`config.mk`:
```
export PLATFORM = ihp-sg13g2
export DESIGN_NAME = mux_scan_ctrl
export DESIGN_NICKNAME = d
export VERILOG_FILES = /design/src/rtl/mux_scan_ctrl.sv
export SDC_FILE = /design/constraint.sdc
export NUM_CORES = 1
export LEC_CHECK = 0
export ABC_AREA = 1
export BUFFER_PORTS_ARGS = -buffer_cell sg13g2_buf_1
export CORE_UTILIZATION = 25
export CTS_CLUSTER_SIZE = 6
export DETAILED_ROUTE_END_ITERATION = 10
export GPL_TIMING_DRIVEN = 0
export PLACE_DENSITY = 0.43
export SYNTH_ARGS = -nofsm -noshare
export SYNTH_HDL_FRONTEND = slang
export SYNTH_SLANG_ARGS = --single-unit
export TNS_END_PERCENT = 50
```
`constraint.sdc`:
```
create_clock -name clk -period 1.1 [get_ports clk]
set_clock_uncertainty 0.15 [all_clocks]
set_input_delay 0.22 -clock clk [delete_from_list [all_inputs] [get_ports clk]]
set_output_delay 0.22 -clock clk [all_outputs]
set_load 0.1 [all_outputs]
```
`src/rtl/mux_scan_ctrl.sv`:
```
// mux_scan_ctrl: walks the select of an upstream CH:1 mux through every
// channel, lets each select settle for SETTLE cycles, samples the mux output
// and publishes the assembled word with a done pulse and a change flag.
module mux_scan_ctrl #(
    parameter int unsigned SEL_W  = 2,
    parameter int unsigned SETTLE = 1
) (
    input  logic                       clk,
    input  logic                       rst,
    input  logic                       start,
    input  logic                       cont,
    input  logic                       abort,
    input  logic                       y_in,
    output logic [SEL_W-1:0]           sel,
    output logic                       busy,
    output logic                       done,
    output logic [(1 << SEL_W)-1:0]    data_out,
    output logic                       changed
);

    localparam int unsigned CH    = 1 << SEL_W;
    localparam int unsigned CNT_W = 8;

    localparam logic [CNT_W-1:0] CNT_LAST = CNT_W'(SETTLE - 1);
    localparam logic [SEL_W-1:0] SEL_LAST = SEL_W'(CH - 1);

    typedef enum logic {
        IDLE = 1'b0,
        SCAN = 1'b1
    } state_t;

    state_t            state,    state_n;
    logic [SEL_W-1:0]  sel_n;
    logic [CNT_W-1:0]  cnt,      cnt_n;
    logic [CH-1:0]     shadow,   shadow_n;
    logic              busy_n;
    logic              done_n;
    logic [CH-1:0]     data_n;
    logic              changed_n;
    logic [CH-1:0]     word;

    // State and output registers; reset clears everything including the shadow word.
    always_ff @(posedge clk or posedge rst) begin
        if (rst) begin
            state    <= IDLE;
            sel      <= '0;
            cnt      <= '0;
            shadow   <= '0;
            busy     <= 1'b0;
            done     <= 1'b0;
            data_out <= '0;
            changed  <= 1'b0;
        end else begin
            state    <= state_n;
            sel      <= sel_n;
            cnt      <= cnt_n;
            shadow   <= shadow_n;
            busy     <= busy_n;
            done     <= done_n;
            data_out <= data_n;
            changed  <= changed_n;
        end
    end

    // Next-state logic: settle counting, per-channel sampling, word hand-off, abort.
    always_comb begin
        state_n   = state;
        sel_n     = sel;
        cnt_n     = cnt;
        shadow_n  = shadow;
        busy_n    = busy;
        done_n    = 1'b0;
        data_n    = data_out;
        changed_n = changed;
        // Last channel comes straight from the mux since its shadow bit is not yet written.
        word          = shadow;
        word[CH-1]    = y_in;

        case (state)
            IDLE: begin
                sel_n  = '0;
                cnt_n  = '0;
                busy_n = 1'b0;
                if (start) begin
                    state_n = SCAN;
                    busy_n  = 1'b1;
                end
            end
            SCAN: begin
                if (abort) begin
                    state_n = IDLE;
                    busy_n  = 1'b0;
                    sel_n   = '0;
                    cnt_n   = '0;
                end else if (cnt == CNT_LAST) begin
                    cnt_n         = '0;
                    shadow_n[sel] = y_in;
                    if (sel != SEL_LAST) begin
                        sel_n = sel + SEL_W'(1);
                    end else begin
                        sel_n     = '0;
                        data_n    = word;
                        done_n    = 1'b1;
                        changed_n = (word != data_out);
                        if (!cont) begin
                            state_n = IDLE;
                            busy_n  = 1'b0;
                        end
                    end
                end else begin
                    cnt_n = cnt + CNT_W'(1);
                end
            end
            default: begin
                state_n = IDLE;
                busy_n  = 1'b0;
                sel_n   = '0;
                cnt_n   = '0;
            end
        endcase
    end

endmodule
```
==> summary.md, run 1 <==
| Metric | Value |
|---|---|
| CTS tree | `built` |
| Worst Hold Class | `in2reg` |
| Critical path, cell by cell | `nor2_2, nand3_1, nor3_2, nand2b_2, buf_8, inv_8, nand2_1, nand2_1` |
| Total chip power | `~1.6 mW` |
| Post-DP Area | `1910 um^2` |
| Cell taking the most area after synthesis | `dfrbpq_1` |
| WHS Endpoint | `state` |
| Max Buffers Root-to-Sink | `2` |
| # IOs | `15` |
| Hold depth | `3` |
| Relative slew slack | `89.9%` |
| Max-fanout violation count | `0` |
| Netlist Area Pre-Place | `1770 um^2` |
| Clk root buf | `buf_4` |
| Peak supply drop | `around 2.7 mV` |
| Total power per unit cell area | `around 740 nW/um^2` |
| P_leak | `about 290 nW` |
| Worst-margin pin slew | `between 200 and 300 ps` |
| Metal4 WL | `about 7 um` |
| GRT Overall Usage | `between 3 and 4%` |
| CP max FO | `6` |
| Final period util | `98.5%` |
| Vias | `between 700 and 800` |
| Flops & latches, synth | `21` |
| Syn Area/Cell | `approximately 16 um^2` |
| DRT Pass-1 Iters | `2` |
| Buf/Inv on CP | `2` |
| Worst r2r src | `cnt[5]` |
| Core area | `approximately 6600 um^2` |
| Max Freq | `a little over 0.9 GHz` |
| Syn. warnings | `1` |
| R2R Setup Slk | `around 16 ps` |
| CP required | `between 1000 and 1500 ps` |
| DR WL Metal3 | `~1400 um` |
| Hpwl dp | `about 2200 um` |
| Sequential element share of the synthesized area | `58.0%` |
| Count of final max-slew check failures | `0` |
| Initial antenna violation count | `0` |
| I/O Buffers | `14` |
| Worst-Skew Late Latency | `~190 ps` |
| GRT overflow | `0` |
| Worst setup EP type | `register` |
| Post-route ant nets | `0` |
| Synth top area share | `between 50% and 60%` |
| Top Layer Used | `Metal4` |
| Max Cap Violations | `0` |
| Setup Crit Path Kind | `reg2reg` |
| Rows | `21` |
| Ant diodes | `0` |
| Cell family with most CP delay | `simple AND/OR/NAND/NOR gates` |
| Nets@finish | `between 150 and 200` |
| Clk pin slew, worst setup/hold paths | `roughly 50 ps` |
| H-tree depth | `2` |
| Synthesized netlist cell count | `between 100 and 150` |
| Drt total wl | `~3000 um` |
| Vias in the first global route | `838` |
| Drc violations | `0` |
| Die height | `119 um` |
| Most common cell after layout, fill and taps aside | `nand2_1` |
| Slowest CP cell | `dfrbpq_2` |
| Synth cell types | `18` |
| Post-Syn Nets | `between 100 and 150` |
| Via density per instance | `roughly 5.3` |
| Startpoint Class | `register` |
| Share of cells above drive strength 1 | `slightly below 30%` |
| Endpoints failing setup | `0` |
| Total CTS buffers | `5` |
| Tapcells | `0` |
| Outcome | `finished clean` |
| Final hold vios | `0` |
| Data arrival, critical path | `between 1000 and 1500 ps` |
| Initial DRC Count | `12` |
| Hold path startpoint | `start` |
| Dominant cells by area after synthesis | `dfrbpq_1 58%, nand2_1 12%, nor2_1 3.7%, nand3_1 3.6%, xnor2_1 3.3%` |
| Register-to-Register Path Depth | `8` |
| RSZ-0062 raised after global routing | `yes` |
| CP peak stage delay | `around 190 ps` |
| Setup WS post-layout | `roughly 16 ps` |
| Die Width | `approximately 120 um` |
| Largest net degree at the start of global routing | `9` |
| Final Instance Area | `between 2000 and 2500 um^2` |
| First-pass GRT wire length | `slightly below 5000 um` |
| Wire length on Metal2 | `roughly 1600 um` |
| Die area | `about 14,000 um^2` |
| Min Tclk post-route | `~1100 ps` |
| Placer congestion estimate | `0.486` |
| Synth-to-layout area growth | `22.9%` |
| Initial Utilization | `about a quarter` |
| Wire per inst | `around 20 um` |
| Reg-to-reg endpoint | `data_out[2]` |
| Sink Count | `21` |
| Setup slack at placement | `-250 ps` |
| Most frequent CP cell | `nand2_1` |
| Commonest non-fill, non-tap cells in the layout | `22 x nand2_1, 19 x buf_1, 12 x dfrbpq_1` |
synth_stat cells (all sizes together):
library cell / count
nand2: 30
nor2: 11
xnor2: 4
o21ai: 2
nand2b: 4
a21oi: 4
dfrbpq: 21
nand3: 7
nand4: 2
and2: 1
nor3: 8
nor2b: 4
inv: 10
timing repair:
item	4_1_cts	5_1_grt
setup buffers	3	10
endpoints found under the setup margin	21	16
pin swaps	1	6
hold buffers	0	0
gates resized for setup	12	14
sequential cells by signal (all words and copies together) (netlist names):
signal,cells
shadow,3
state,1
sel,2
cnt,8
data_out,4
done,1
busy,1
changed,1
layer usage:
layer	GRT usage [%]	up-vias
Metal5	0	-
Metal4	0	0
Metal3	5.64	2
Metal2	7.15	339
Metal1	-	438
worst max path at each step:
stage,slack (ps),start,depth (start not counted),to
floorplan,10,data_out[1],4,changed
global placement,-170,abort,7,data_out[1]
detailed placement,-250,abort,8,data_out[1]
CTS,-8,cnt[0],8,data_out[1]
global route,-70,cnt[1],8,data_out[3]
finish,20,cnt[5],8,data_out[2]
worst min-delay path, stage by stage:
cell and delay [ps]:
buf_1 50, nand2b_1 50, nand2_1 50
final cells by class:
type	instances	area, um^2
multi-input cells	77	715
repair buffers	31	261
clock buffers	5	72.6
inverters	10	68.9
flip-flops and latches	21	1050
clock inverters	3	16.3
fillers	442	4450
through the flow:
stage	utilization [%]	instances	TNS (ps)	hold slack [ps]
2_1_floorplan	-	108	0	131
3_3_place_gp	28.4	122	-2490	131
3_5_place_dp	28.8	126	-2590	137
4_1_cts	31.0	137	-13.6	57.4
5_1_grt	32.9	147	-641	43.2
6_report	32.9	147	0	61.0
cell families after synthesis:
family / after synthesis / synth area share (%)
buffers and inverters: 10 / 3.48
AND/OR/NAND/NOR: 67 / 32.1
XOR/XNOR: 4 / 3.28
AO/OA/AOI/OAI: 6 / 3.07
flip-flops: 21 / 58.0
power breakdown:
group          total [mW]  internal [mW]  switching (mW)
Sequential           1.12           1.09          0.0261
Combinational       0.136         0.0493          0.0868
Clock               0.356          0.176           0.180
Note: power is estimated with default switching activity, not from simulation.
==> inputs of run 2 (changes only) <==
--- a/config.mk
+++ b/config.mk
@@ -10,7 +10,7 @@
 export CORE_UTILIZATION = 25
 export CTS_CLUSTER_SIZE = 6
 export DETAILED_ROUTE_END_ITERATION = 10
-export GPL_TIMING_DRIVEN = 0
+export HOLD_SLACK_MARGIN = 0.06
 export PLACE_DENSITY = 0.43
 export SYNTH_ARGS = -nofsm -noshare
 export SYNTH_HDL_FRONTEND = slang
==> run 2 against run 1 <==
- non-clock buffer count is the same
- worst hold slack gained 47 ps
- critical path depth shrank 1
- clock power shrank 1%
- count of clock-buffer cells in the layout is the same
- worst setup slack gained 15 ps
- sequential share of layout area shrank 1.3 points
- highest routed layer unchanged
- power grew 0.56%
- fmax grew 1.4%
- via count grew 2.1%
- largest power group unchanged
==> summary.md, run 2 (synthesis gave the netlist of run 1 again) <==
| Metric | Value |
|---|---|
| Top Layer Used | `Metal4 (unchanged)` |
| Worst-margin pin slew | `143 ps (was 253 ps)` |
| DR WL Metal3 | `1460 um (was 1440 um)` |
| Combinational share of power | `9.0% (was 8.5%)` |
| Max Freq | `0.935 GHz (was 0.923 GHz)` |
| Commonest non-fill, non-tap cells in the layout | `24 x nand2_1, 17 x buf_1, 15 x buf_4 (was 22 x nand2_1, 19 x buf_1, 12 x dfrbpq_1)` |
| RSZ-0062 raised after global routing | `yes (unchanged)` |
| Worst-Skew Late Latency | `190 ps (about the same)` |
| # IOs | `15 (unchanged)` |
| DRT Pass-1 Iters | `4 (was 2)` |
| Initial Utilization | `26.7% (unchanged)` |
| Slowest CP cell | `dfrbpq_1 (was dfrbpq_2)` |
| Min Tclk post-route | `1070 ps (was 1080 ps)` |
| Tapcells | `0 (unchanged)` |
| Most frequent CP cell | `nand2_1 (unchanged)` |
| Reg-to-reg endpoint | `data_out[2] (unchanged)` |
| Post-DP Area | `2060 um^2 (was 1910 um^2)` |
| Final hold vios | `0 (unchanged)` |
| Core area | `6630 um^2 (unchanged)` |
| Rows | `21 (unchanged)` |
| H-tree depth | `2 (unchanged)` |
| Nets@finish | `152 (unchanged)` |
| Synth-to-layout area growth | `26.0% (was 22.9%)` |
| WHS | `108 ps (was 61.0 ps)` |
| GRT Overall Usage | `3.29% (was 3.16%)` |
| Metal4 WL | `29 um (was 7 um)` |
| Setup WS post-layout | `30.9 ps (was 16.1 ps)` |
| First-pass GRT wire length | `5120 um (was 4820 um)` |
| Endpoints failing setup | `0 (unchanged)` |
| Largest net degree at the start of global routing | `9 (unchanged)` |
| Startpoint Class | `register (unchanged)` |
| Buf/Inv on CP | `1 (was 2)` |
| R2R Setup Slk | `30 ps (was 20 ps)` |
| Largest regs | `cnt x8, data_out x4, shadow x3 (unchanged)` |
| Most common cell after layout, fill and taps aside | `nand2_1 (unchanged)` |
| Hpwl dp | `2340 um (was 2160 um)` |
| Setup Crit Path Kind | `reg2reg (unchanged)` |
| GRT overflow | `0 (unchanged)` |
| Register-to-Register Path Depth | `7 (was 8)` |
| Post-route ant nets | `0 (unchanged)` |
| CP required | `1020 ps (was 1030 ps)` |
| Final Instance Area | `2230 um^2 (was 2180 um^2)` |
| Reg with most FFs | `cnt (unchanged)` |
| Setup slack at placement | `5.10 ps (was -250 ps)` |
| P_sw | `0.291 mW (was 0.292 mW)` |
| CP peak stage delay | `190 ps (about the same)` |
| Worst setup EP type | `register (unchanged)` |
| Vias | `795 (was 779)` |
| Clk pin slew, worst setup/hold paths | `50 ps (about the same)` |
| Die Width | `119 um (unchanged)` |
| Total CTS buffers | `5 (unchanged)` |
| Clk root buf | `buf_4 (unchanged)` |
| Worst r2r src | `cnt[5] (unchanged)` |
| Relative slew slack | `94.3% (was 89.9%)` |
| Final period util | `97.2% (was 98.5%)` |
| Via density per instance | `5.41 (was 5.30)` |
| Cell-internal power | `1.33 mW (was 1.32 mW)` |
| Max-fanout violation count | `0 (unchanged)` |
| P_leak | `283 nW (was 286 nW)` |
| I/O Buffers | `14 (unchanged)` |
| Drt total wl | `2990 um (was 3010 um)` |
| Worst Hold Class | `in2reg (unchanged)` |
| Sequential share of power | `69.2% (was 69.4%)` |
| CP Launch Point | `cnt[5] (unchanged)` |
| Total power per unit cell area | `724 nW/um^2 (was 738 nW/um^2)` |
| Outcome | `finished clean (unchanged)` |
| Clk pwr share | `21.8% (was 22.1%)` |
| Wire per inst | `20.3 um (was 20.5 um)` |
| CP max FO | `6 (unchanged)` |
| Critical path, cell by cell | `nor2_2, nand3_1, nor3_2, nand2b_2, inv_4, nand2_1, nand2_1 (was nor2_2, nand3_1, nor3_2, nand2b_2, buf_8, inv_8, nand2_1, nand2_1)` |
| Initial DRC Count | `46 (was 12)` |
| WP depth | `7 (was 8)` |
| Share of cells above drive strength 1 | `28.6% (was 29.3%)` |
| Ant diodes | `0 (unchanged)` |
| CTS tree | `built (unchanged)` |
| Die height | `119 um (unchanged)` |
| Max FFs per register | `8 (unchanged)` |
| Count of final max-slew check failures | `0 (unchanged)` |
| Wire length on Metal2 | `1490 um (was 1560 um)` |
| Max Cap Violations | `0 (unchanged)` |
| Data arrival, critical path | `990 ps (was 1010 ps)` |
| CP endpoint | `data_out[2] (unchanged)` |
| Die area | `14,200 um^2 (unchanged)` |
| Initial antenna violation count | `0 (unchanged)` |
| Vias in the first global route | `869 (was 838)` |
| Placer congestion estimate | `0.477 (was 0.486)` |
| Peak supply drop | `9.04 mV (was 2.65 mV)` |
| Sink Count | `21 (unchanged)` |
| Max Buffers Root-to-Sink | `2 (unchanged)` |
| Drc violations | `0 (unchanged)` |
| Cell family with most CP delay | `simple AND/OR/NAND/NOR gates (unchanged)` |
| Total chip power | `1.62 mW (was 1.61 mW)` |
| Sw Share | `18.0% (was 18.2%)` |
run 2: repair_timing:
item / CTS / global route
gates resized for setup: 0 / 13
hold buffers: 1 / 0
hold endpoints to repair: 2 / 0
setup buffers: 0 / 3
setup endpoints to repair: 0 / 13
run 2: cell type report:
class / instances / area [um^2]
fill: 446 / 4400
sequential: 21 / 1040
multi-input combinational: 77 / 713
timing repair buffer: 31 / 327
clock buffer: 5 / 72.6
inverter: 10 / 61.7
clock inverter: 3 / 16.3
run 2: worst min path at each step:
stage	start	end	slack [ps]	cells after the start
2_1_floorplan	shadow[2]	shadow[2]	130	2
3_3_place_gp	cnt[0]	cnt[1]	140	1
3_5_place_dp	changed	changed	140	2
4_1_cts	y_in	data_out[3]	110	3
5_1_grt	y_in	data_out[3]	120	3
6_report	y_in	data_out[3]	110	3
run 2: layer usage:
layer | GRT usage, % | up-vias
Metal2 | 7.65 | 350
Metal4 | 0 | 0
Metal3 | 5.72 | 4
Metal5 | 0 | -
Metal1 | - | 441
run 2: worst register-to-register path: cells and delay by family (launching register included):
family        cells  stage delay, ps
simple gates      6             550
flops             1             190
buf+inv           1              60
run 2: power groups by stage:
stage          logic [mW]  clock network (mW)  registers, mW
2_1_floorplan      0.0653                   0           1.15
5_1_grt             0.161               0.405           1.12
3_3_place_gp        0.139                   0           1.13
3_5_place_dp        0.141                   0           1.13
4_1_cts             0.143               0.370           1.12
6_report            0.146               0.352           1.12
run 2: metrics by stage:
step,instances,util [%],TNS [ps]
after detailed placement,135,31.1,0
after global routing,147,33.7,-252
final,147,33.7,0
after CTS,144,32.7,0
after global placement,135,31.1,0
after floorplan,108,-,0
==> inputs of run 3 (changes only) <==
--- a/config.mk
+++ b/config.mk
@@ -11,7 +11,7 @@
 export CTS_CLUSTER_SIZE = 6
 export DETAILED_ROUTE_END_ITERATION = 10
 export HOLD_SLACK_MARGIN = 0.06
-export PLACE_DENSITY = 0.43
+export PLACE_DENSITY = 0.44
 export SYNTH_ARGS = -nofsm -noshare
 export SYNTH_HDL_FRONTEND = slang
 export SYNTH_SLANG_ARGS = --single-unit
==> run 3 against run 2 <==
- count of clock-buffer cells in the layout stayed put
- combinational power is 5% lower
- non-clock buffer count is 5 higher
- sequential cell count stayed put
- clock power is 1% higher
- worst hold slack worse by 5.9 ps
- die area stayed put
- sequential power hardly changed
- power is 0.21% lower
- critical path depth stayed put
- cell count is 3.4% higher
- final area is 1.2% higher
- critical endpoint is now changed
- largest cell class unchanged
==> summary.md, run 3 (synthesis gave the netlist of run 1 again) <==
| Metric | Value |
|---|---|
| Max FFs per register | `8 (unchanged)` |
| Outcome | `finished clean (unchanged)` |
| Buf/Inv on CP | `1 (unchanged)` |
| Max Buffers Root-to-Sink | `2 (unchanged)` |
| Post-layout util | `34.1% (was 33.7%)` |
| First-pass GRT wire length | `5030 um (was 5120 um)` |
| CP max FO | `5 (was 6)` |
| Share of cells above drive strength 1 | `29.6% (was 28.6%)` |
| Final hold vios | `0 (unchanged)` |
| Worst Hold Class | `in2reg (unchanged)` |
| Synth-to-layout area growth | `27.5% (was 26.0%)` |
| H-tree depth | `2 (unchanged)` |
| P_leak | `281 nW (was 283 nW)` |
| RSZ-0062 raised after global routing | `yes (unchanged)` |
| Top Layer Used | `Metal4 (unchanged)` |
| CTS tree | `built (unchanged)` |
| Total CTS buffers | `5 (unchanged)` |
| GRT Overall Usage | `3.20% (was 3.29%)` |
| Core area | `6630 um^2 (unchanged)` |
| Register-to-Register Path Depth | `7 (unchanged)` |
| Most common cell after layout, fill and taps aside | `nand2_1 (unchanged)` |
| Nets@finish | `157 (was 152)` |
| Max-fanout violation count | `0 (unchanged)` |
| DRT Pass-1 Iters | `4 (unchanged)` |
| Max Freq | `0.916 GHz (was 0.935 GHz)` |
| Endpoints failing setup | `0 (unchanged)` |
| # IOs | `15 (unchanged)` |
| Die Width | `119 um (unchanged)` |
| Die height | `119 um (unchanged)` |
| Final period util | `99.2% (was 97.2%)` |
| R2R Setup Slk | `9 ps (was 30 ps)` |
| Critical path, cell by cell | `nor2_2, nand3_1, nor3_2, nand2b_2, buf_2, nand2_1, nand2_1 (was nor2_2, nand3_1, nor3_2, nand2b_2, inv_4, nand2_1, nand2_1)` |
| Cell family with most CP delay | `simple AND/OR/NAND/NOR gates (unchanged)` |
| Worst-margin pin slew | `184 ps (was 143 ps)` |
| Startpoint Class | `register (unchanged)` |
| Wire length on Metal2 | `1570 um (was 1490 um)` |
| Rows | `21 (unchanged)` |
| Clk root buf | `buf_4 (unchanged)` |
| Peak supply drop | `8.76 mV (was 9.04 mV)` |
| Reg-to-reg endpoint | `changed (was data_out[2])` |
| Clk pin slew, worst setup/hold paths | `50 ps (about the same)` |
| Most frequent CP cell | `nand2_1 (unchanged)` |
| Hold depth | `3 (unchanged)` |
| Count of final max-slew check failures | `0 (unchanged)` |
| Commonest non-fill, non-tap cells in the layout | `21 x nand2_1, 20 x buf_1, 15 x buf_4 (was 24 x nand2_1, 17 x buf_1, 15 x buf_4)` |
| Min Tclk post-route | `1090 ps (was 1070 ps)` |
| I/O Buffers | `14 (unchanged)` |
| Sink Count | `21 (unchanged)` |
| Initial antenna violation count | `0 (unchanged)` |
| CP required | `1030 ps (was 1020 ps)` |
| Via density per instance | `5.41 (about the same)` |
| Initial Utilization | `26.7% (unchanged)` |
| Total chip power | `1.61 mW (was 1.62 mW)` |
| Metal4 WL | `13 um (was 29 um)` |
| Post-route ant nets | `0 (unchanged)` |
| Drc violations | `0 (unchanged)` |
| WHS | `102 ps (was 108 ps)` |
| Total power per unit cell area | `714 nW/um^2 (was 724 nW/um^2)` |
| Vias | `822 (was 795)` |
| Hold path startpoint | `y_in (unchanged)` |
| Initial DRC Count | `38 (was 46)` |
| Drt total wl | `3030 um (was 2990 um)` |
| Worst-Skew Late Latency | `190 ps (about the same)` |
| Largest net degree at the start of global routing | `9 (unchanged)` |
| Worst setup EP type | `register (unchanged)` |
| CP peak stage delay | `200 ps (was 190 ps)` |
| GRT overflow | `0 (unchanged)` |
| Setup Crit Path Kind | `reg2reg (unchanged)` |
| Vias in the first global route | `874 (was 869)` |
| Placer congestion estimate | `0.479 (was 0.477)` |
| Worst r2r src | `cnt[1] (was cnt[5])` |
| Relative slew slack | `92.7% (was 94.3%)` |
| Wire per inst | `19.9 um (was 20.3 um)` |
| Die area | `14,200 um^2 (unchanged)` |
| Reg with most FFs | `cnt (unchanged)` |
| Max Cap Violations | `0 (unchanged)` |
| Hpwl dp | `2290 um (was 2340 um)` |
| WHS Endpoint | `data_out[3] (unchanged)` |
| Tapcells | `0 (unchanged)` |
| Ant diodes | `0 (unchanged)` |
| Data arrival, critical path | `1020 ps (was 990 ps)` |
| Largest regs | `cnt x8, data_out x4, shadow x3 (unchanged)` |
| Slowest CP cell | `dfrbpq_2 (was dfrbpq_1)` |
| DR WL Metal3 | `1450 um (was 1460 um)` |
[run 3: changes by cell type in the layout (fill, tap and decap cells not counted), sizes merged]
cell | before | now
buf | 35 | 40
[run 3: worst max-delay path by stage]
| stage | from | endpoint | slack [ps] | cells after the start |
|---|---|---|---|---|
| after floorplan | data_out[1] | changed | 10 | 4 |
| after global placement | abort | shadow[2] | -7 | 6 |
| after detailed placement | abort | shadow[2] | -7 | 6 |
| after CTS | cnt[2] | data_out[1] | 30 | 7 |
| after global routing | cnt[1] | changed | -90 | 7 |
| final | cnt[1] | changed | 9 | 7 |
[run 3: final cells by class]
| type | instances | area [um^2] |
|---|---|---|
| clock buffers | 5 | 72.6 |
| clock inverters | 3 | 16.3 |
| fillers | 447 | 4370 |
| inverters | 10 | 61.7 |
| multi-input cells | 77 | 715 |
| flip-flops and latches | 21 | 1040 |
| repair buffers | 36 | 352 |
[run 3: routing by layer]
metal	vias up	global-route usage [%]
Metal2	367	7.55
Metal5	-	0
Metal3	4	5.46
Metal4	0	0
Metal1	451	-
[run 3: through the flow]
step | area, um^2 | setup TNS (ps) | worst slack (ps) | instances
floorplan | 1780 | 0 | 10.9 | 108
global placement | 2050 | -6.87 | -6.87 | 134
detailed placement | 2050 | -7.22 | -7.22 | 134
CTS | 2160 | 0 | 29.0 | 143
global route | 2260 | -605 | -90.3 | 152
finish | 2260 | 0 | 8.65 | 152
[run 3: tightest hold or removal path, stage by stage]
cell     delay, ps
buf_1          100
nand2_2         50
nand2_1         40
[run 3: power by group]
group | internal [mW] | total (mW) | switching, mW
clock | 0.176 | 0.356 | 0.180
combinational | 0.0532 | 0.138 | 0.0847
sequential | 1.09 | 1.12 | 0.0295
[run 3: repair_timing]
| item | in CTS | in global routing |
|---|---|---|
| endpoints found under the setup margin | 0 | 14 |
| endpoints found under the hold margin | 1 | 0 |
| resized for setup | 0 | 13 |
| hold buffers | 1 | 0 |
| setup buffers | 0 | 9 |
